--- src/rtl/calc_pkg.sv ---
// Shared types and default constants for the bit-plane calc job sequencer.
// No logic: state encoding, cmd bundle and parameter defaults only.
// Consumers import calc_pkg::*; field widths here set the internal datapath width.
package calc_pkg;

    localparam int CALC_ADDR_W   = 32;
    localparam int CALC_KT_W     = 16;
    localparam int CALC_SHIFT_W  = 3;
    localparam int CALC_LAT_DEF  = 4;
    localparam int CALC_A_STRIDE = 256;
    localparam int CALC_S_STRIDE = 20;

    typedef enum logic [2:0] {
        ST_IDLE,
        ST_ISSUE,
        ST_WAIT,
        ST_ACC,
        ST_WB,
        ST_DONE
    } calc_seq_state_t;

    typedef struct packed {
        logic [CALC_ADDR_W-1:0]  base_a;
        logic [CALC_ADDR_W-1:0]  base_s;
        logic [CALC_ADDR_W-1:0]  base_b;
        logic [CALC_KT_W-1:0]    ktiles;
        logic [CALC_SHIFT_W-1:0] planes_m1;
    } calc_cmd_t;

endpackage

--- src/rtl/calc_seq_addr.sv ---
// Address generator: tile/plane counters with running A, S and B addresses.
// Latency: addresses update the cycle after a load/step/wb_load strobe.
// No backpressure: strobes come from the sequencer FSM, one per step.
module calc_seq_addr
    import calc_pkg::*;
#(
    parameter int A_STRIDE = CALC_A_STRIDE,
    parameter int S_STRIDE = CALC_S_STRIDE
) (
    input  logic                    clk,
    input  logic                    rst_n,
    input  logic                    load,
    input  calc_cmd_t               cmd,
    input  logic                    step,
    input  logic                    wb_load,
    output logic                    last,
    output logic [CALC_SHIFT_W-1:0] plane,
    output logic [CALC_ADDR_W-1:0]  addr_a,
    output logic [CALC_ADDR_W-1:0]  addr_s,
    output logic [CALC_ADDR_W-1:0]  addr_b
);

    localparam logic [CALC_ADDR_W-1:0] A_INC = CALC_ADDR_W'(A_STRIDE);
    localparam logic [CALC_ADDR_W-1:0] S_INC = CALC_ADDR_W'(S_STRIDE);

    logic [CALC_KT_W-1:0]    k_q;
    logic [CALC_KT_W-1:0]    kt_m1_q;
    logic [CALC_SHIFT_W-1:0] p_q;
    logic [CALC_SHIFT_W-1:0] pm1_q;
    logic [CALC_ADDR_W-1:0]  a_q;
    logic [CALC_ADDR_W-1:0]  s_q;
    logic [CALC_ADDR_W-1:0]  b_base_q;
    logic [CALC_ADDR_W-1:0]  b_q;

    // S advances every step (plane inner loop); A only when the plane index wraps.
    always_ff @(posedge clk or negedge rst_n) begin
        if (!rst_n) begin
            k_q      <= '0;
            kt_m1_q  <= '0;
            p_q      <= '0;
            pm1_q    <= '0;
            a_q      <= '0;
            s_q      <= '0;
            b_base_q <= '0;
            b_q      <= '0;
        end else begin
            if (load) begin
                k_q      <= '0;
                p_q      <= '0;
                kt_m1_q  <= cmd.ktiles - CALC_KT_W'(1);
                pm1_q    <= cmd.planes_m1;
                a_q      <= cmd.base_a;
                s_q      <= cmd.base_s;
                b_base_q <= cmd.base_b;
            end else if (step) begin
                s_q <= s_q + S_INC;
                if (p_q == pm1_q) begin
                    p_q <= '0;
                    k_q <= k_q + CALC_KT_W'(1);
                    a_q <= a_q + A_INC;
                end else begin
                    p_q <= p_q + CALC_SHIFT_W'(1);
                end
            end
            if (wb_load) begin
                b_q <= b_base_q;
            end
        end
    end

    assign last   = (k_q == kt_m1_q) && (p_q == pm1_q);
    assign plane  = p_q;
    assign addr_a = a_q;
    assign addr_s = s_q;
    assign addr_b = b_q;

endmodule

--- src/rtl/calc_seq.sv ---
// Job sequencer for the bit-plane calc unit; optional busy-cycle counter under CALC_SEQ_PERF_EN.
// Latency: start 1 cycle after accept, each step CALC_LAT+2 cycles, done 1 cycle after write-back.
// Backpressure: cmd_ready only in IDLE (no queueing); WB holds wb_valid/addr_B until wb_ready.
module calc_seq
    import calc_pkg::*;
#(
    parameter int ADDR_W   = CALC_ADDR_W,
    parameter int KT_W     = CALC_KT_W,
    parameter int SHIFT_W  = CALC_SHIFT_W,
    parameter int CALC_LAT = CALC_LAT_DEF,
    parameter int A_STRIDE = CALC_A_STRIDE,
    parameter int S_STRIDE = CALC_S_STRIDE
) (
    input  logic               clk,
    input  logic               rst_n,
    input  logic               cmd_valid,
    output logic               cmd_ready,
    input  logic [ADDR_W-1:0]  cmd_base_a,
    input  logic [ADDR_W-1:0]  cmd_base_s,
    input  logic [ADDR_W-1:0]  cmd_base_b,
    input  logic [KT_W-1:0]    cmd_ktiles,
    input  logic [SHIFT_W-1:0] cmd_planes_m1,
    output logic               start,
    output logic [ADDR_W-1:0]  addr_A,
    output logic [ADDR_W-1:0]  addr_S,
    output logic [ADDR_W-1:0]  addr_B,
    output logic               init,
    output logic               acc_en,
    output logic [SHIFT_W-1:0] shift_amt,
    output logic               wb_valid,
    input  logic               wb_ready,
    output logic               busy,
    output logic               done,
    output logic [31:0]        perf_cycles
);

    localparam int WAIT_W = (CALC_LAT > 1) ? $clog2(CALC_LAT) : 1;

    calc_seq_state_t state_q, state_d;
    logic              rdy_q;
    logic              first_q;
    logic [WAIT_W-1:0] wait_q;
    calc_cmd_t         cmd_in;
    logic              accept;
    logic              addr_load;
    logic              addr_step;
    logic              b_load;
    logic              last;
    logic [CALC_SHIFT_W-1:0] plane;
    logic [CALC_ADDR_W-1:0]  addr_a_w;
    logic [CALC_ADDR_W-1:0]  addr_s_w;
    logic [CALC_ADDR_W-1:0]  addr_b_w;

    always_comb begin
        cmd_in           = '0;
        cmd_in.base_a    = CALC_ADDR_W'(cmd_base_a);
        cmd_in.base_s    = CALC_ADDR_W'(cmd_base_s);
        cmd_in.base_b    = CALC_ADDR_W'(cmd_base_b);
        cmd_in.ktiles    = CALC_KT_W'(cmd_ktiles);
        cmd_in.planes_m1 = CALC_SHIFT_W'(cmd_planes_m1);
    end

    // rdy_q keeps cmd_ready low while reset is held, even though the state is IDLE.
    assign cmd_ready = rdy_q && (state_q == ST_IDLE);
    assign busy      = (state_q != ST_IDLE);
    assign accept    = cmd_valid && cmd_ready;

    always_comb begin
        state_d   = state_q;
        start     = 1'b0;
        acc_en    = 1'b0;
        init      = 1'b0;
        shift_amt = '0;
        wb_valid  = 1'b0;
        done      = 1'b0;
        addr_load = 1'b0;
        addr_step = 1'b0;
        b_load    = 1'b0;
        case (state_q)
            ST_IDLE: begin
                if (accept) begin
                    if (cmd_ktiles == '0) begin
                        state_d = ST_DONE;
                    end else begin
                        state_d   = ST_ISSUE;
                        addr_load = 1'b1;
                    end
                end
            end
            ST_ISSUE: begin
                start   = 1'b1;
                state_d = ST_WAIT;
            end
            ST_WAIT: begin
                if (wait_q == '0) begin
                    state_d = ST_ACC;
                end
            end
            ST_ACC: begin
                acc_en    = 1'b1;
                init      = first_q;
                shift_amt = SHIFT_W'(plane);
                // Final step leaves A/S untouched so they hold the last issued addresses.
                if (last) begin
                    state_d = ST_WB;
                    b_load  = 1'b1;
                end else begin
                    state_d   = ST_ISSUE;
                    addr_step = 1'b1;
                end
            end
            ST_WB: begin
                wb_valid = 1'b1;
                if (wb_ready) begin
                    state_d = ST_DONE;
                end
            end
            ST_DONE: begin
                done    = 1'b1;
                state_d = ST_IDLE;
            end
            default: state_d = ST_IDLE;
        endcase
    end

    always_ff @(posedge clk or negedge rst_n) begin
        if (!rst_n) begin
            state_q <= ST_IDLE;
            rdy_q   <= 1'b0;
            first_q <= 1'b0;
            wait_q  <= '0;
        end else begin
            state_q <= state_d;
            rdy_q   <= 1'b1;
            if (accept) begin
                first_q <= 1'b1;
            end else if (state_q == ST_ACC) begin
                first_q <= 1'b0;
            end
            if (state_q == ST_ISSUE) begin
                wait_q <= WAIT_W'(CALC_LAT - 1);
            end else if (state_q == ST_WAIT && wait_q != '0) begin
                wait_q <= wait_q - WAIT_W'(1);
            end
        end
    end

    calc_seq_addr #(
        .A_STRIDE (A_STRIDE),
        .S_STRIDE (S_STRIDE)
    ) u_addr (
        .clk     (clk),
        .rst_n   (rst_n),
        .load    (addr_load),
        .cmd     (cmd_in),
        .step    (addr_step),
        .wb_load (b_load),
        .last    (last),
        .plane   (plane),
        .addr_a  (addr_a_w),
        .addr_s  (addr_s_w),
        .addr_b  (addr_b_w)
    );

    assign addr_A = ADDR_W'(addr_a_w);
    assign addr_S = ADDR_W'(addr_s_w);
    assign addr_B = ADDR_W'(addr_b_w);

`ifdef CALC_SEQ_PERF_EN
    logic [31:0] cyc_q;
    logic [31:0] cyc_inc;
    logic [31:0] perf_q;

    assign cyc_inc = (cyc_q == '1) ? cyc_q : cyc_q + 32'd1;

    // Snapshot includes the busy cycle that is transitioning into DONE.
    always_ff @(posedge clk or negedge rst_n) begin
        if (!rst_n) begin
            cyc_q  <= '0;
            perf_q <= '0;
        end else begin
            if (accept) begin
                cyc_q <= '0;
            end else if (busy) begin
                cyc_q <= cyc_inc;
            end
            if (state_d == ST_DONE && state_q != ST_DONE) begin
                perf_q <= (state_q == ST_IDLE) ? '0 : cyc_inc;
            end
        end
    end

    assign perf_cycles = perf_q;
`else
    assign perf_cycles = '0;
`endif

endmodule

--- config.mk ---
export PLATFORM = asap7
export DESIGN_NAME = calc_seq
export DESIGN_NICKNAME = d
export VERILOG_FILES = /design/src/rtl/calc_pkg.sv /design/src/rtl/calc_seq_addr.sv /design/src/rtl/calc_seq.sv
export SDC_FILE = /design/constraint.sdc
export NUM_CORES = 1
export LEC_CHECK = 0
export BUFFER_PORTS_ARGS = -buffer_cell BUFx3_ASAP7_75t_R
export CAP_MARGIN = 0
export CORE_MARGIN = 2
export CORE_UTILIZATION = 45
export CORNER = TC
export CTS_CLUSTER_SIZE = 40
export DETAILED_ROUTE_END_ITERATION = 8
export PLACE_DENSITY_LB_ADDON = 0.3
export SYNTH_ARGS = -nofsm -noshare
export SYNTH_HDL_FRONTEND = slang
export SYNTH_SLANG_ARGS = --single-unit
--- constraint.sdc ---
# times in ps, capacitances in fF
create_clock -name clk -period 480 [get_ports clk]
set_clock_uncertainty 15 [all_clocks]
set_input_delay 96 -clock clk [delete_from_list [all_inputs] [get_ports clk]]
set_output_delay 96 -clock clk [all_outputs]
set_load 2 [all_outputs]
--- asap7_excerpts/config.mk ---
# Some lines of asap7/config.mk
# The design's config.mk overrides what is set with ?=.
export DONT_USE_CELLS          = *x1p*_ASAP7* *xp*_ASAP7*
export DONT_USE_CELLS          += SDF* ICG*
export MIN_ROUTING_LAYER       ?= M2
export MIN_CLK_ROUTING_LAYER   ?= M4
export MAX_ROUTING_LAYER       ?= M7
--- asap7_excerpts/tech.lef ---
# Some lines of asap7/lef/asap7_tech_1x_201209.lef
LAYER M2
  TYPE ROUTING ;
  DIRECTION HORIZONTAL ;
  WIDTH 0.018 ;
  PITCH 0.045 0.036 ;
END M2
LAYER M3
  TYPE ROUTING ;
  DIRECTION VERTICAL ;
  PITCH 0.036 ;
  WIDTH 0.018 ;
END M3
LAYER M4
  TYPE ROUTING ;
  DIRECTION HORIZONTAL ;
  PITCH 0.048 ;
  WIDTH 0.024 ;
END M4
LAYER M5
  TYPE ROUTING ;
  DIRECTION VERTICAL ;
  PITCH 0.048 ;
  WIDTH 0.024 ;
END M5
LAYER M6
  TYPE ROUTING ;
  DIRECTION HORIZONTAL ;
  PITCH 0.064 ;
  WIDTH 0.032 ;
END M6
LAYER M7
  TYPE ROUTING ;
  DIRECTION VERTICAL ;
  PITCH 0.064 ;
  WIDTH 0.032 ;
  TYPE ROUTING ;
  DIRECTION VERTICAL ;
END M7
# Some lines of asap7/lef/asap7sc7p5t_28_R_1x_220121a.lef
SITE asap7sc7p5t
  CLASS CORE ;
  SIZE 0.054 BY 0.270 ;
END asap7sc7p5t
--- asap7_excerpts/setRC.tcl ---
# Some lines of asap7/setRC.tcl
# kohm/um and fF/um, for estimates until the routed wires are extracted.
set_layer_rc -layer M2 -resistance 4.62311E-02 -capacitance 1.84542E-01
set_layer_rc -layer M3 -resistance 3.63251E-02 -capacitance 1.53955E-01
set_layer_rc -layer M4 -resistance 2.03083E-02 -capacitance 1.89434E-01
set_layer_rc -layer M5 -resistance 1.93005E-02 -capacitance 1.71593E-01
set_layer_rc -layer M6 -resistance 1.18619E-02 -capacitance 1.76146E-01
set_layer_rc -layer M7 -resistance 1.25311E-02 -capacitance 1.47030E-01
set_wire_rc -signal -resistance 3.23151E-02 -capacitance 1.73323E-01
set_wire_rc -clock -resistance 5.13971E-02 -capacitance 1.44549E-01
--- asap7_excerpts/cells.lib ---
/* Parts of the Liberty data used for synthesis and timing (excerpt, values as in the source). It
   holds, for a selection of cell families, the type with the most total area after synthesis of the
   first run. It also covers part of the worst setup path after synthesis of the first run. Delay
   tables are given for some arcs of that path, cut to the rows and columns near its slews and
   loads. Units and nominal conditions, the same in each file, are given once. Other cells,
   attributes and tables are omitted. */
/* asap7/lib/NLDM/asap7sc7p5t_AO_RVT_TT_nldm_211120.lib.gz */
library (asap7sc7p5t_AO_RVT_TT_nldm_211120) {
  delay_model : table_lookup;
  capacitive_load_unit (1,ff);
  leakage_power_unit : "1pW";
  time_unit : "1ps";
  voltage_unit : "1V";
  nom_temperature : 25;
  nom_voltage : 0.7;
  operating_conditions (PVT_0P7V_25C) {
    process : 1;
    temperature : 25;
    voltage : 0.7;
  }
  cell (AO21x1_ASAP7_75t_R) {
    area : 0.08748;
    leakage_power () {
      value : 121.333;
    }
    pin (Y) {
      direction : output;
      function : "(A1 * A2) + (B)";
    }
    pin (A1) {
      direction : input;
      capacitance : 0.556025;
      rise_capacitance : 0.556025;
      fall_capacitance : 0.547479;
    }
    pin (A2) {
      direction : input;
      capacitance : 0.57002;
      rise_capacitance : 0.57002;
      fall_capacitance : 0.56961;
    }
    pin (B) {
      direction : input;
      capacitance : 0.570737;
      rise_capacitance : 0.56451;
      fall_capacitance : 0.570737;
    }
  }
}
/* asap7/lib/NLDM/asap7sc7p5t_INVBUF_RVT_TT_nldm_220122.lib.gz */
library (asap7sc7p5t_INVBUF_RVT_TT_nldm_211120) {
  lu_table_template (delay_template_7x7_x1) {
    variable_1 : input_net_transition;
    variable_2 : total_output_net_capacitance;
  }
  cell (BUFx2_ASAP7_75t_R) {
    area : 0.0729;
    leakage_power () {
      value : 136.426;
    }
    pin (Y) {
      direction : output;
      function : "A";
    }
    pin (A) {
      direction : input;
      capacitance : 0.534279;
      rise_capacitance : 0.534279;
      fall_capacitance : 0.53423;
    }
  }
  cell (BUFx3_ASAP7_75t_R) {
    area : 0.08748;
    pin (Y) {
      direction : output;
      function : "A";
      timing () {
        related_pin : "A";
        timing_sense : positive_unate;
        timing_type : combinational;
        cell_fall (delay_template_7x7_x1) {
          index_1 ("10, 20");
          index_2 ("1.44, 2.88, 5.76");
          values ( \
            "18.3329, 20.5664, 24.3236", \
            "22.0225, 24.2364, 27.9728" \
          );
        }
      }
    }
    pin (A) {
      direction : input;
      capacitance : 0.62959;
      rise_capacitance : 0.62959;
      fall_capacitance : 0.629566;
    }
  }
  cell (INVx1_ASAP7_75t_R) {
    area : 0.04374;
    leakage_power () {
      value : 51.1588;
    }
    pin (Y) {
      direction : output;
      function : "!A";
    }
    pin (A) {
      direction : input;
      capacitance : 0.619928;
      rise_capacitance : 0.619928;
      fall_capacitance : 0.619647;
    }
  }
}
/* asap7/lib/NLDM/asap7sc7p5t_SEQ_RVT_TT_nldm_220123.lib */
library (asap7sc7p5t_SEQ_RVT_TT_nldm_220123) {
  lu_table_template (delay_template_7x7) {
    variable_1 : input_net_transition;
    variable_2 : total_output_net_capacitance;
  }
  cell (DFFASRHQNx1_ASAP7_75t_R) {
    area : 0.37908;
    leakage_power () {
      value : 288.555;
    }
    pin (QN) {
      direction : output;
      function : "IQN";
      timing () {
        related_pin : "CLK";
        timing_sense : non_unate;
        timing_type : rising_edge;
        cell_fall (delay_template_7x7) {
          index_1 ("5, 10, 20");
          index_2 ("2.88, 5.76");
          values ( \
            "67.2161, 80.6453", \
            "68.9454, 82.3745", \
            "72.3062, 85.7377" \
          );
        }
      }
    }
    pin (CLK) {
      direction : input;
      capacitance : 0.462899;
      rise_capacitance : 0.462899;
      fall_capacitance : 0.461096;
    }
    pin (D) {
      direction : input;
      capacitance : 0.561679;
      rise_capacitance : 0.561679;
      fall_capacitance : 0.558755;
    }
    pin (RESETN) {
      direction : input;
      capacitance : 0.73979;
      rise_capacitance : 0.73979;
      fall_capacitance : 0.737324;
    }
    pin (SETN) {
      direction : input;
      capacitance : 1.07945;
      rise_capacitance : 1.07724;
      fall_capacitance : 1.07945;
    }
    ff (IQN,IQNN) {
      clear : "!SETN";
      clocked_on : "CLK";
      next_state : "!D";
      preset : "!RESETN";
    }
  }
}
/* asap7/lib/NLDM/asap7sc7p5t_SIMPLE_RVT_TT_nldm_211120.lib.gz */
library (asap7sc7p5t_SIMPLE_RVT_TT_nldm_211120) {
  lu_table_template (delay_template_7x7_x1) {
    variable_1 : input_net_transition;
    variable_2 : total_output_net_capacitance;
  }
  cell (AND2x4_ASAP7_75t_R) {
    area : 0.1458;
    pin (Y) {
      direction : output;
      function : "(A * B)";
      timing () {
        related_pin : "B";
        timing_sense : positive_unate;
        timing_type : combinational;
        cell_rise (delay_template_7x7_x1) {
          index_1 ("10, 20, 40");
          index_2 ("2.88, 5.76, 11.52");
          values ( \
            "20.1789, 23.7591, 30.0405", \
            "23.3771, 26.9482, 33.2286", \
            "28.2726, 31.9331, 38.3142" \
          );
        }
      }
    }
    pin (A) {
      direction : input;
      capacitance : 1.02282;
      rise_capacitance : 1.02282;
      fall_capacitance : 1.00014;
    }
    pin (B) {
      direction : input;
      capacitance : 0.986417;
      rise_capacitance : 0.98545;
      fall_capacitance : 0.986417;
    }
  }
  cell (OR5x1_ASAP7_75t_R) {
    area : 0.11664;
    pin (Y) {
      direction : output;
      function : "(A) + (B) + (C) + (D) + (E)";
      timing () {
        related_pin : "E";
        timing_sense : positive_unate;
        timing_type : combinational;
        cell_fall (delay_template_7x7_x1) {
          index_1 ("10, 20, 40");
          index_2 ("0.72, 1.44, 2.88, 5.76");
          values ( \
            "46.5301, 51.051, 58.3369, 70.1981", \
            "48.4148, 52.9409, 60.2208, 72.0801", \
            "51.6454, 56.1852, 63.4548, 75.3126" \
          );
        }
      }
    }
    pin (A) {
      direction : input;
      capacitance : 0.516661;
      rise_capacitance : 0.516661;
      fall_capacitance : 0.515297;
    }
    pin (B) {
      direction : input;
      capacitance : 0.469667;
      rise_capacitance : 0.458156;
      fall_capacitance : 0.469667;
    }
    pin (C) {
      direction : input;
      capacitance : 0.468006;
      rise_capacitance : 0.456165;
      fall_capacitance : 0.468006;
    }
    pin (D) {
      direction : input;
      capacitance : 0.468636;
      rise_capacitance : 0.457041;
      fall_capacitance : 0.468636;
    }
    pin (E) {
      direction : input;
      capacitance : 0.505944;
      rise_capacitance : 0.493509;
      fall_capacitance : 0.505944;
    }
  }
}
==> Use of the excerpt's cells after synthesis of the first run <==
{ "synth_cell_usage": {"columns": ["cell", "count", "total_area_um2"], "rows": [
  ["DFFASRHQNx1", 173, 65.581],
  ["AO21x1", 126, 11.022],
  ["BUFx2", 84, 6.124],
  ["INVx1", 140, 6.124],
  ["OR5x1", 11, 1.283],
  ["AND2x4", 1, 0.146],
  ["BUFx3", 1, 0.087],
  ["types not in the excerpt (24)", 458, 47.414],
  ["all cells", 994, 137.781]
]} }

==> Cell delays on the worst setup path before layout of the first run <==
OpenSTA, ideal clock, no wires.
{ "synth_launch": {"path_type": "reg-to-reg", "launch_clk_at_ps": 0.0} }
{ "synth_path_arcs": {"columns": ["cell", "pins", "edges", "input_slew_ps", "output_load_fF", "cell_delay_ps", "out_arrival_ps"], "rows": [
  ["DFFASRHQNx1", "CLK->QN", "rise->fall", 0.0, 3.86, 70.0, 70.0],
  ["OR5x1", "C->Y", "fall->fall", 44.4, 3.11, 63.5, 133.5],
  ["OR5x1", "E->Y", "fall->fall", 33.2, 0.63, 50.0, 183.5],
  ["BUFx3", "A->Y", "fall->fall", 15.7, 4.81, 25.2, 208.7],
  ["OR5x1", "E->Y", "fall->fall", 15.5, 2.65, 58.2, 266.9],
  ["OR3x1", "C->Y", "fall->fall", 30.3, 0.55, 32.2, 299.1],
  ["OR3x1", "C->Y", "fall->fall", 11.6, 0.96, 30.6, 329.8],
  ["XOR2x2", "B->Y", "fall->rise", 13.8, 0.99, 34.4, 364.2],
  ["AND2x4", "B->Y", "rise->rise", 10.9, 0.56, 17.6, 381.8]
]} }
{ "synth_path_end": {"arrival_time_ps": 381.8, "required_time_ps": 446.5, "slack_ps": 64.7} }

==> impl_metrics.py, run 1 <==
metrics = {
    "synth": {
        "synth_top_area_share_pct": 47.6,
        "synth_area_leaders": "DFFASRHQNx1 48%, AO21x1 8.0%, BUFx2 4.4%",
        "synth_area_sq_um": 138,
        "synth_area_leader_cell": "DFFASRHQNx1",
        "async_flop_share_pct": 100,
        "synthTopCellsByCount": "173 x DFFASRHQNx1, 140 x INVx1, 126 x AO21x1, 84 x BUFx2, 55 x OA21x2",
        "ys_warn_count": 1,
        "ys_ff_latch": 173,
        "avgSynthCellArea_sq_um": 0.139,
        "yosys_most_used_dff": "DFFASRHQNx1",
        "syn_inst": 994,
        "yosysSeqAreaShare_pct": 47.6,
        "yosysMostFrequentCell": "DFFASRHQNx1",
        "yosysUniqueCellTypes": 31,
    },
    "hold_path": {
        "hold_path_class": "in -> async",
    },
    "final_layout": {
        "layout.nets": 1494,
        "num_antenna_cells": 0,
        "areaGrowthSynthToFinish_pct": 24.9,
        "drive_gt1_share_pct": 32.6,
        "nFillCells": 1587,
        "final_area_sq_um": 172,
    },
    "floorplan": {
        "row_count": 64,
        "die_x_microns": 21.5,
        "die_area_sq_um": 462,
        "pin_count": 257,
        "start_util_pct": 45.7,
        "core-area_sq_um": 301,
        "die_h_microns": 21.5,
    },
    "sta": {
        "rsz0062_at_grt": "no",
        "setup_violations": 0,
        "slew_violations": 0,
        "period_share_pct": 93.0,
        "fin_crit_ps": 446,
        "relSlewSlack_pct": 46.0,
        "hold_viol": 0,
        "fin_setup_tns_ps": 0,
        "worst_pin_slew_ps": 173,
        "max_clock_freq_mhz": 2240,
    },
    "global_route": {
        "grt_pass1_wl_mm": 5.16,
        "track_usage_pct": 8.66,
        "grt_overflow": 0,
        "first_global_vias": 9377,
        "grt_max_degree": 76,
    },
    "drt": {
        "wl_per_cell_microns": 2.24,
        "drcViolationCount": 0,
        "wl_m2_mm": 1.22,
        "routed_wl_mm": 3.39,
        "drtAntennaViolNets": 0,
        "wl_m3_mm": 1.55,
        "viasPerCell": 6.85,
        "dr.pass1.iters": 4,
        "vias": 10400,
        "first_iter_violations": 305,
        "wl_m4_microns": 436,
    },
    "place": {
        "placed_cell_area_sq_um": 166,
        "port_buffers": 224,
        "gp_congestion": 0.552,
        "hpwl_mm": 2.58,
    },
    "worst_setup_path": {
        "crit_fanout": 10,
        "arrival_ps": 335,
        "path_class": "reg -> out",
        "reg2reg_from": "u_addr.k_q[3]",
        "critical_path.top_delay_family": "buffers and inverters",
        "slowest_stage": "DFFASRHQNx1",
        "rr_endpoint": "u_addr.k_q[15]",
        "cp.required_ps": 369,
        "slowest_delay_ps": 78,
        "endpoint_kind": "output port",
        "cp.depth": 5,
        "rrSetupSlack_ps": 58,
        "r2r_cells": 7,
        "start_kind": "flop",
        "critPathMostFrequentCell": "INVx1",
        "cp-endpoint": "shift_amt[0]",
        "crit_chain": "INVx1 > OR3x1 > INVx1 > AND2x2 > BUFx3",
        "critical_path_buf_inv_count": 3,
        "startpoint": "state_q[2]",
    },
    "clock_tree": {
        "cts_resized": 0,
        "cts.path.max_buffers": 2,
        "cts_setup_buffers": 0,
        "clock_latency_ps": 87,
        "cts_hold_buf": 0,
        "cts_sinks": 173,
        "cts_tree": "done",
        "cts.htree.levels": 4,
        "cts-root-buf": "BUFx4",
        "cts_made_buffers": 17,
        "cts.clk_slew.worst_paths_ps": 24,
    },
    "run_status": {
        "status": "complete, no violations",
    },
    "pwr": {
        "powerDensity_nw_per_um2": 10800,
        "p_leak_nw": 132,
        "irDropWorstVdd_mv": 3.82,
    },
    "run": {
        "cap_violations": 0,
    },
}
## stage by stage
step	setup WS [ps]	cells	total power (W)	hold slack [ps]	utilization, %
2_1_floorplan	64.7	1198	0.00128	43.2	-
3_3_place_gp	46.3	1484	0.00149	45.1	55.1
3_5_place_dp	44.1	1484	0.00150	46.2	55.1
4_1_cts	33.6	1515	0.00186	5.51	57.1
5_1_grt	20.3	1515	0.00192	3.26	57.1
6_report	33.8	1515	0.00185	6.72	57.1
## logic make-up after synthesis
group | after synthesis | synth area share [%]
AND/OR/NAND/NOR | 281 | 18.5
AO/OA/AOI/OAI | 271 | 20.0
flip-flops | 173 | 47.6
other | 2 | 0.0635
buffers and inverters | 226 | 9.06
XOR/XNOR | 41 | 4.77
## state kept, by name, summed over array words and instances, names as in the netlist
register         count
first_q              1
rdy_q                1
state_q              3
u_addr.addr_a       32
u_addr.addr_b       32
u_addr.addr_s       32
u_addr.b_base_q     32
u_addr.k_q          16
u_addr.kt_m1_q      16
u_addr.plane         3
u_addr.pm1_q         3
wait_q               2
## worst reg2reg max path: stages, from the launching register on
cell         delay [ps]
DFFASRHQNx1          78
OR5x1                69
OR5x1                58
OR5x1                62
OR3x1                34
OR3x1                31
XOR2x2               36
AND2x4               18
## cell usage in the layout, fill, tap and decap left out, types with 2 or more instances in the layout
cell type     netlist  final
BUFx3               1    237
TIEHIx1             1    174
DFFASRHQNx1       173    173
INVx1             140    140
AO21x1            126    126
OA21x2             55     55
NAND2x1            54     54
NOR2x1             51     51
OR3x1              46     46
AND2x2             36     36
TIELOx1             1     32
AND3x1             26     26
OR4x1              25     25
XOR2x2             25     25
OR2x2              23     23
AO32x1             23     23
OAI21x1            20     20
OA211x2            19     19
AOI21x1            18     18
BUFx10              0     18
XNOR2x2            16     16
OR5x1              11     11
AND4x1              7      7
AO22x1              4      4
BUFx6f              1      4
AO221x1             3      3
CKINVDCx6p67        0      3
INVx8               0      3
INVx5               0      3
INVx4               0      2
## per-layer routing
metal / track usage [%] / vias up / share of wire, %
M7: 0 / - / 0
M6: 0 / 0 / 0
M5: 2.93 / 0 / 5.4
M4: 3.93 / 158 / 13
M3: 16.3 / 699 / 46
M2: 19.6 / 5679 / 36
M1: - / 3839 / -
## power breakdown
| group | leakage, nW | total (W) | internal [W] | switching (W) |
|---|---|---|---|---|
| registers | 28.2 | 0.000715 | 0.000571 | 0.000144 |
| clock network | 7.39 | 0.000367 | 0.000169 | 0.000198 |
| logic | 96.9 | 0.000771 | 0.000403 | 0.000367 |
## cell type report
class,instances,area [sq um],area share (%)
Sequential cell,173,65.6,38.1
Multi-Input combinational cell,593,59.6,34.7
Timing Repair Buffer,244,21.8,12.7
Tie cell,206,9.01,5.24
Inverter,140,6.12,3.56
Tap cell,128,3.73,2.17
Clock buffer,17,3.37,1.96
Clock inverter,14,2.76,1.60
## how the worst min path moves through the flow
stage / from / end / slack (ps) / cells after the start
6_report: rst_n / u_addr.addr_b[7] / 7 / 1
5_1_grt: cmd_ktiles[0] / u_addr.kt_m1_q[0] / 3 / 2
4_1_cts: cmd_ktiles[0] / u_addr.kt_m1_q[0] / 6 / 2
3_5_place_dp: u_addr.kt_m1_q[8] / u_addr.kt_m1_q[8] / 46 / 1
3_3_place_gp: u_addr.kt_m1_q[8] / u_addr.kt_m1_q[8] / 45 / 1
2_1_floorplan: u_addr.kt_m1_q[6] / u_addr.kt_m1_q[6] / 43 / 1
No activity file was read; power rests on OpenSTA's default activity.
==> run 2, diff against run 1 <==
--- a/config.mk
+++ b/config.mk
@@ -7,8 +7,10 @@
 export LEC_CHECK = 0
 export BUFFER_PORTS_ARGS = -buffer_cell BUFx3_ASAP7_75t_R
 export CAP_MARGIN = 0
+export CELL_PAD_IN_SITES_DETAIL_PLACEMENT = 0
+export CELL_PAD_IN_SITES_GLOBAL_PLACEMENT = 1
 export CORE_MARGIN = 2
-export CORE_UTILIZATION = 45
+export CORE_UTILIZATION = 43
 export CORNER = TC
 export CTS_CLUSTER_SIZE = 40
 export DETAILED_ROUTE_END_ITERATION = 8
==> constraint.sdc (replaced) <==
# times in ps, capacitances in fF
create_clock -name clk -period 480 [get_ports clk]
set_clock_uncertainty 15 [all_clocks]
set_input_delay 96 -clock clk [delete_from_list [all_inputs] [get_ports clk]]
set_output_delay 96 -clock clk [all_outputs]
set_load 5 [all_outputs]
==> run 2 against run 1 <==
Compared with the run above:
- power is 4.6% higher
- die area is 3.8% higher
- cell count is 0.26% higher
- final area is 0.56% lower
- largest cell class unchanged
==> impl_metrics.py, run 2 (synthesis results as in run 1) <==
metrics = {
    "worst_setup_path": {
        "r2r_cells": 7,
        "rrSetupSlack_ps": 49,
        "startpoint": "state_q[2]",
        "cp-endpoint": "shift_amt[0]",
        "rr_endpoint": "u_addr.addr_a[30]",
        "endpoint_kind": "output port",
        "crit_fanout": 9,
        "start_kind": "flop",
        "path_class": "reg -> out",
        "arrival_ps": 330,
        "cp.required_ps": 369,
        "reg2reg_from": "state_q[1]",
    },
    "sta": {
        "worst_slack_ps": 38.8,
        "setup_violations": 0,
        "fin_crit_ps": 441,
        "rsz0062_at_grt": "no",
        "fin_setup_tns_ps": 0,
        "period_share_pct": 91.9,
        "max_clock_freq_mhz": 2270,
        "hold_viol": 0,
        "worst_pin_slew_ps": 212,
        "slew_violations": 0,
        "relSlewSlack_pct": 33.9,
    },
    "drt": {
        "viasPerCell": 6.79,
        "dr.pass1.iters": 4,
        "wl_per_cell_microns": 2.29,
        "routed_wl_mm": 3.48,
        "vias": 10300,
        "drcViolationCount": 0,
        "first_iter_violations": 243,
        "drtAntennaViolNets": 0,
    },
    "run_status": {
        "status": "complete, no violations",
    },
    "clock_tree": {
        "cts_tree": "done",
        "cts_setup_buffers": 0,
        "cts_made_buffers": 17,
        "cts-root-buf": "BUFx4",
        "clock_latency_ps": 89,
        "cts.htree.levels": 4,
        "cts.path.max_buffers": 2,
        "cts_sinks": 173,
        "cts.clk_slew.worst_paths_ps": 19,
    },
    "floorplan": {
        "die_x_microns": 21.9,
        "row_count": 65,
        "die_h_microns": 21.9,
        "pin_count": 257,
        "core-area_sq_um": 313,
        "die_area_sq_um": 480,
        "start_util_pct": 44.1,
    },
    "global_route": {
        "grt_pass1_wl_mm": 5.30,
        "first_global_vias": 9302,
        "track_usage_pct": 8.66,
        "grt_max_degree": 71,
        "grt_overflow": 0,
    },
    "place": {
        "preCtsSetupSlack_ps": 46.1,
        "port_buffers": 224,
        "gp_congestion": 0.573,
        "hpwl_mm": 2.64,
    },
    "final_layout": {
        "num_antenna_cells": 0,
        "layout.nets": 1495,
        "drive_gt1_share_pct": 32.7,
        "areaGrowthSynthToFinish_pct": 24.2,
        "final_common_cell": "BUFx3",
        "layout_common_cells": "237 x BUFx3, 174 x TIEHIx1, 173 x DFFASRHQNx1, 140 x INVx1, 126 x AO21x1",
    },
    "pwr": {
        "irDropWorstVdd_mv": 2.76,
        "p_leak_nw": 132,
        "powerDensity_nw_per_um2": 11300,
    },
    "run": {
        "cap_violations": 0,
    },
    "hold_path": {
        "hold_path_depth": 2,
        "hold_path_class": "in -> reg",
    },
}
[run 2: timing repair]
item,in CTS,in global routing
hold buffers,0,1
endpoints found under the hold margin,0,3
resized for setup,0,0
[run 2: worst max-delay path, cell delays in order, from the launching register on]
cell         delay [ps]
DFFASRHQNx1          77
INVx1                23
OR3x1                43
INVx1                17
BUFx3                29
AND2x2               26
BUFx3                24
[run 2: how the worst min path moves through the flow]
stage	end	slack, ps	from
after floorplan	u_addr.kt_m1_q[6]	43	u_addr.kt_m1_q[6]
after global placement	u_addr.kt_m1_q[3]	45	u_addr.kt_m1_q[3]
after detailed placement	u_addr.kt_m1_q[3]	45	u_addr.kt_m1_q[3]
after CTS	u_addr.b_base_q[24]	2	rst_n
after global routing	u_addr.kt_m1_q[0]	0.6	cmd_ktiles[0]
final	u_addr.kt_m1_q[0]	8	cmd_ktiles[0]
[run 2: power breakdown]
part	switching (W)	total, W	internal (W)
combinational	0.000460	0.000867	0.000407
clock	0.000170	0.000354	0.000184
sequential	0.000145	0.000717	0.000572
total	0.000775	0.00194	0.00116
[run 2: layout make-up]
type	instances	area, sq um
timing repair buffer	245	21.9
fill	1718	142
clock buffer	21	4.02
inverter	140	6.12
multi-input combinational	593	59.6
tie	206	9.01
sequential	173	65.6
tap	130	3.79
clock inverter	11	1.01
[run 2: stage by stage]
stage / hold slack, ps / util, % / std cells / power (W) / area, sq um
final: 7.89 / 54.7 / 1519 / 0.00194 / 171
after detailed placement: 45.3 / 53.1 / 1486 / 0.00160 / 166
after CTS: 2.21 / 54.7 / 1518 / 0.00195 / 171
after global placement: 44.9 / 53.1 / 1486 / 0.00159 / 166
after global routing: 0.597 / 54.7 / 1519 / 0.00201 / 171
after floorplan: 43.2 / - / 1198 / 0.00137 / 147
[run 2: routing by layer]
metal / GRT usage, % / vias up / wire length [microns]
M3: 16.0 / 633 / 1590
M6: 0 / 0 / 0
M2: 19.0 / 5649 / 1270
M5: 3.72 / 2 / 227
M4: 4.12 / 189 / 384
M7: 0 / - / 0
M1: - / 3842 / -
==> run 3, diff against run 2 <==
--- a/config.mk
+++ b/config.mk
@@ -10,11 +10,13 @@
 export CELL_PAD_IN_SITES_DETAIL_PLACEMENT = 0
 export CELL_PAD_IN_SITES_GLOBAL_PLACEMENT = 1
 export CORE_MARGIN = 2
-export CORE_UTILIZATION = 43
+export CORE_UTILIZATION = 44
 export CORNER = TC
 export CTS_CLUSTER_SIZE = 40
 export DETAILED_ROUTE_END_ITERATION = 8
 export PLACE_DENSITY_LB_ADDON = 0.3
 export SYNTH_ARGS = -nofsm -noshare
 export SYNTH_HDL_FRONTEND = slang
+export SYNTH_HIERARCHICAL = 1
+export SYNTH_MINIMUM_KEEP_SIZE = 0
 export SYNTH_SLANG_ARGS = --single-unit
==> run 3 against run 2 <==
Compared with the run above:
- non-clock buffer count grew 6
- hold slack worse by 1.6 ps
- fmax shrank 4.0%
- die area shrank 2.0%
- first-iteration DRC count rose by 19%
- critical path depth is 6 higher
- clock power is 5% higher
- sequential power grew 2.8%
- combinational power grew 7.2%
- global-route usage decreased by 0.21 points
- sequential share of layout area decreased by 0.33 points
- flip-flop and latch count unchanged
- critical path type is now reg -> reg
- largest cell class unchanged
==> impl_metrics.py, run 3 <==
metrics = {
    "final_layout": {
        "areaGrowthSynthToFinish_pct": 25.5,
        "fin_cells": 1485,
        "layout_common_cells": "244 x BUFx3, 174 x TIEHIx1, 173 x DFFASRHQNx1, 114 x INVx1, 101 x AO21x1",
        "num_antenna_cells": 0,
        "nFillCells": 1664,
        "drive_gt1_share_pct": 34.3,
        "layout.nets": 1463,
        "final_common_cell": "BUFx3",
    },
    "pwr": {
        "p_sw_share_pct": 39.5,
        "combPwrFrac_pct": 45.6,
        "p_sw_w": 0.000806,
        "powerDensity_nw_per_um2": 11800,
        "irDropWorstVdd_mv": 4.06,
        "p_int_w": 0.00123,
        "seq_power_share_pct": 36.2,
        "p_leak_nw": 129,
        "p_clk_share_pct": 18.3,
    },
    "clock_tree": {
        "cts_setup_buffers": 0,
        "cts.path.max_buffers": 2,
        "cts.clk_slew.worst_paths_ps": 18,
        "cts_resized": 0,
        "cts_hold_buf": 0,
        "cts_tree": "done",
        "cts-root-buf": "BUFx4",
        "cts_made_buffers": 17,
        "cts.htree.levels": 4,
        "cts_sinks": 173,
        "clock_latency_ps": 87,
    },
    "global_route": {
        "grt_max_degree": 133,
        "first_global_vias": 8981,
        "grt_overflow": 0,
        "track_usage_pct": 8.45,
        "grt_pass1_wl_mm": 5.12,
    },
    "sta": {
        "worst_pin_slew_ps": 199,
        "fin_setup_tns_ps": 0,
        "hold_viol": 0,
        "relSlewSlack_pct": 37.9,
        "rsz0062_at_grt": "no",
        "fin_crit_ps": 460,
        "whs_ps": 6.26,
        "setup_violations": 0,
        "max_clock_freq_mhz": 2170,
        "slew_violations": 0,
        "period_share_pct": 95.8,
    },
    "synth": {
        "yosys_most_used_dff": "DFFASRHQNx1",
        "yosysSeqAreaShare_pct": 47.7,
        "synth-xor-area-share_pct": 6.90,
        "synth_area_leader_cell": "DFFASRHQNx1",
        "synth_area_leaders": "DFFASRHQNx1 48%, AO21x1 6.4%, BUFx2 4.1%",
        "yosysMostFrequentCell": "DFFASRHQNx1",
        "synth_compound_area_share_pct": 17.7,
        "syn_inst": 955,
        "synth_area_sq_um": 138,
        "ys_ff_latch": 173,
        "yosysUniqueCellTypes": 40,
        "yosys.area_share.adder_pct": 0,
        "synthTopCellsByCount": "173 x DFFASRHQNx1, 116 x INVx1, 101 x AO21x1, 78 x BUFx2",
        "ys_warn_count": 33,
        "yosys.area_share.simple_pct": 19.1,
        "synth_top_area_share_pct": 47.7,
        "synth_comb_area_leader": "simple AND/OR/NAND/NOR gates",
        "async_flop_share_pct": 100,
        "avgSynthCellArea_sq_um": 0.144,
    },
    "drt": {
        "dr.pass1.iters": 4,
        "wl_m2_mm": 1.32,
        "wl_m3_mm": 1.51,
        "wl_m4_microns": 352,
        "routed_wl_mm": 3.37,
        "first_iter_violations": 288,
        "drtAntennaViolNets": 0,
        "drcViolationCount": 0,
        "wl_per_cell_microns": 2.27,
        "viasPerCell": 6.72,
        "vias": 9974,
    },
    "place": {
        "port_buffers": 224,
        "hpwl_mm": 2.60,
        "gp_congestion": 0.548,
        "placed_cells": 1453,
    },
    "worst_setup_path": {
        "path_class": "reg -> reg",
        "start_kind": "flop",
        "cp.required_ps": 543,
        "endpoint_kind": "flop",
        "crit_fanout": 7,
        "arrival_ps": 523,
    },
    "floorplan": {
        "core-area_sq_um": 304,
        "die_x_microns": 21.7,
        "die_h_microns": 21.7,
        "die_area_sq_um": 470,
        "row_count": 64,
        "pin_count": 257,
        "start_util_pct": 45.2,
    },
    "run_status": {
        "status": "complete, no violations",
    },
    "hold_path": {
        "hold_path_class": "in -> async",
    },
    "run": {
        "cap_violations": 0,
    },
}
==> run 3: cell count changes after synthesis, moves of 10 or more <==
| cell | change |
|---|---|
| XNOR2x2 | +17 |
| AO21x1 | -25 |
| AO32x1 | -15 |
| OR4x1 | +10 |
| OA211x2 | -12 |
| AND2x2 | +13 |
| INVx1 | -24 |
| OR2x2 | -16 |
==> run 3: logic make-up after synthesis <==
group | Yosys count
AOI/OAI and AO/OA | 231
xor gates and xnor gates | 59
buffers and inverters | 202
DFF | 173
other | 3
and+or+nand+nor | 287
==> run 3: through the flow <==
| step | power, W | setup WS (ps) | utilization (%) | instance area [sq um] |
|---|---|---|---|---|
| 2_1_floorplan | 0.00143 | 3.80 | - | 146 |
| 3_3_place_gp | 0.00167 | 14.8 | 54.6 | 166 |
| 3_5_place_dp | 0.00168 | 9.24 | 54.6 | 166 |
| 4_1_cts | 0.00205 | 4.91 | 56.7 | 172 |
| 5_1_grt | 0.00211 | 1.80 | 56.7 | 173 |
| 6_report | 0.00204 | 20.2 | 56.7 | 173 |
==> run 3: final cells by class <==
| type | instances | area (sq um) | share of cell area, % |
|---|---|---|---|
| tap | 128 | 3.73 | 2.16 |
| sequential | 173 | 65.6 | 38.0 |
| timing repair buffer | 251 | 22.4 | 13.0 |
| clock buffer | 22 | 4.26 | 2.47 |
| multi-input combinational | 577 | 60.1 | 34.9 |
| clock inverter | 10 | 2.13 | 1.23 |
| inverter | 118 | 5.31 | 3.08 |
| tie | 206 | 9.01 | 5.22 |
==> run 3: power groups by stage <==
stage                     logic [W]  clock network [W]  registers [W]
final                      0.000929           0.000373       0.000737
after global routing       0.000973           0.000391       0.000749
after CTS                  0.000935           0.000378       0.000737
after detailed placement   0.000932                  0       0.000746
after global placement     0.000927                  0       0.000744
after floorplan            0.000716                  0       0.000719
==> run 3: path summary, 6_finish.rpt <==
path	from	to	slack, ps	cells after the start
min	rst_n	u_addr/b_base_q[29]	6	1
min reg2reg	u_addr/kt_m1_q[11]	u_addr/kt_m1_q[11]	46	1
max	u_addr/pm1_q[1]	u_addr/addr_s[31]	20	12
max reg2reg	u_addr/pm1_q[1]	u_addr/addr_s[31]	20	12
min in group clk	cmd_base_s[15]	u_addr/addr_s[15]	11	3
max in group asynchronous	rst_n	u_addr/addr_a[14]	301	2
==> run 3: worst max-delay path: stages (launching register included) <==
cell and delay (ps):
DFFASRHQNx1 65, XOR2x2 34, OR3x1 33, OR5x1 39
OR5x1 49, NOR2x1 18, NOR2x1 20, INVx2 22
BUFx3 28, OR4x1 41, OR4x1 30, XNOR2x2 35
AO21x1 20
==> run 3: metal layers <==
layer | GRT usage, % | part of all wire [%]
M6 | 0.0518 | 0.059
M2 | 19.2 | 39
M5 | 3.30 | 5.4
M7 | 0 | 0
M3 | 15.3 | 45
M4 | 3.95 | 10
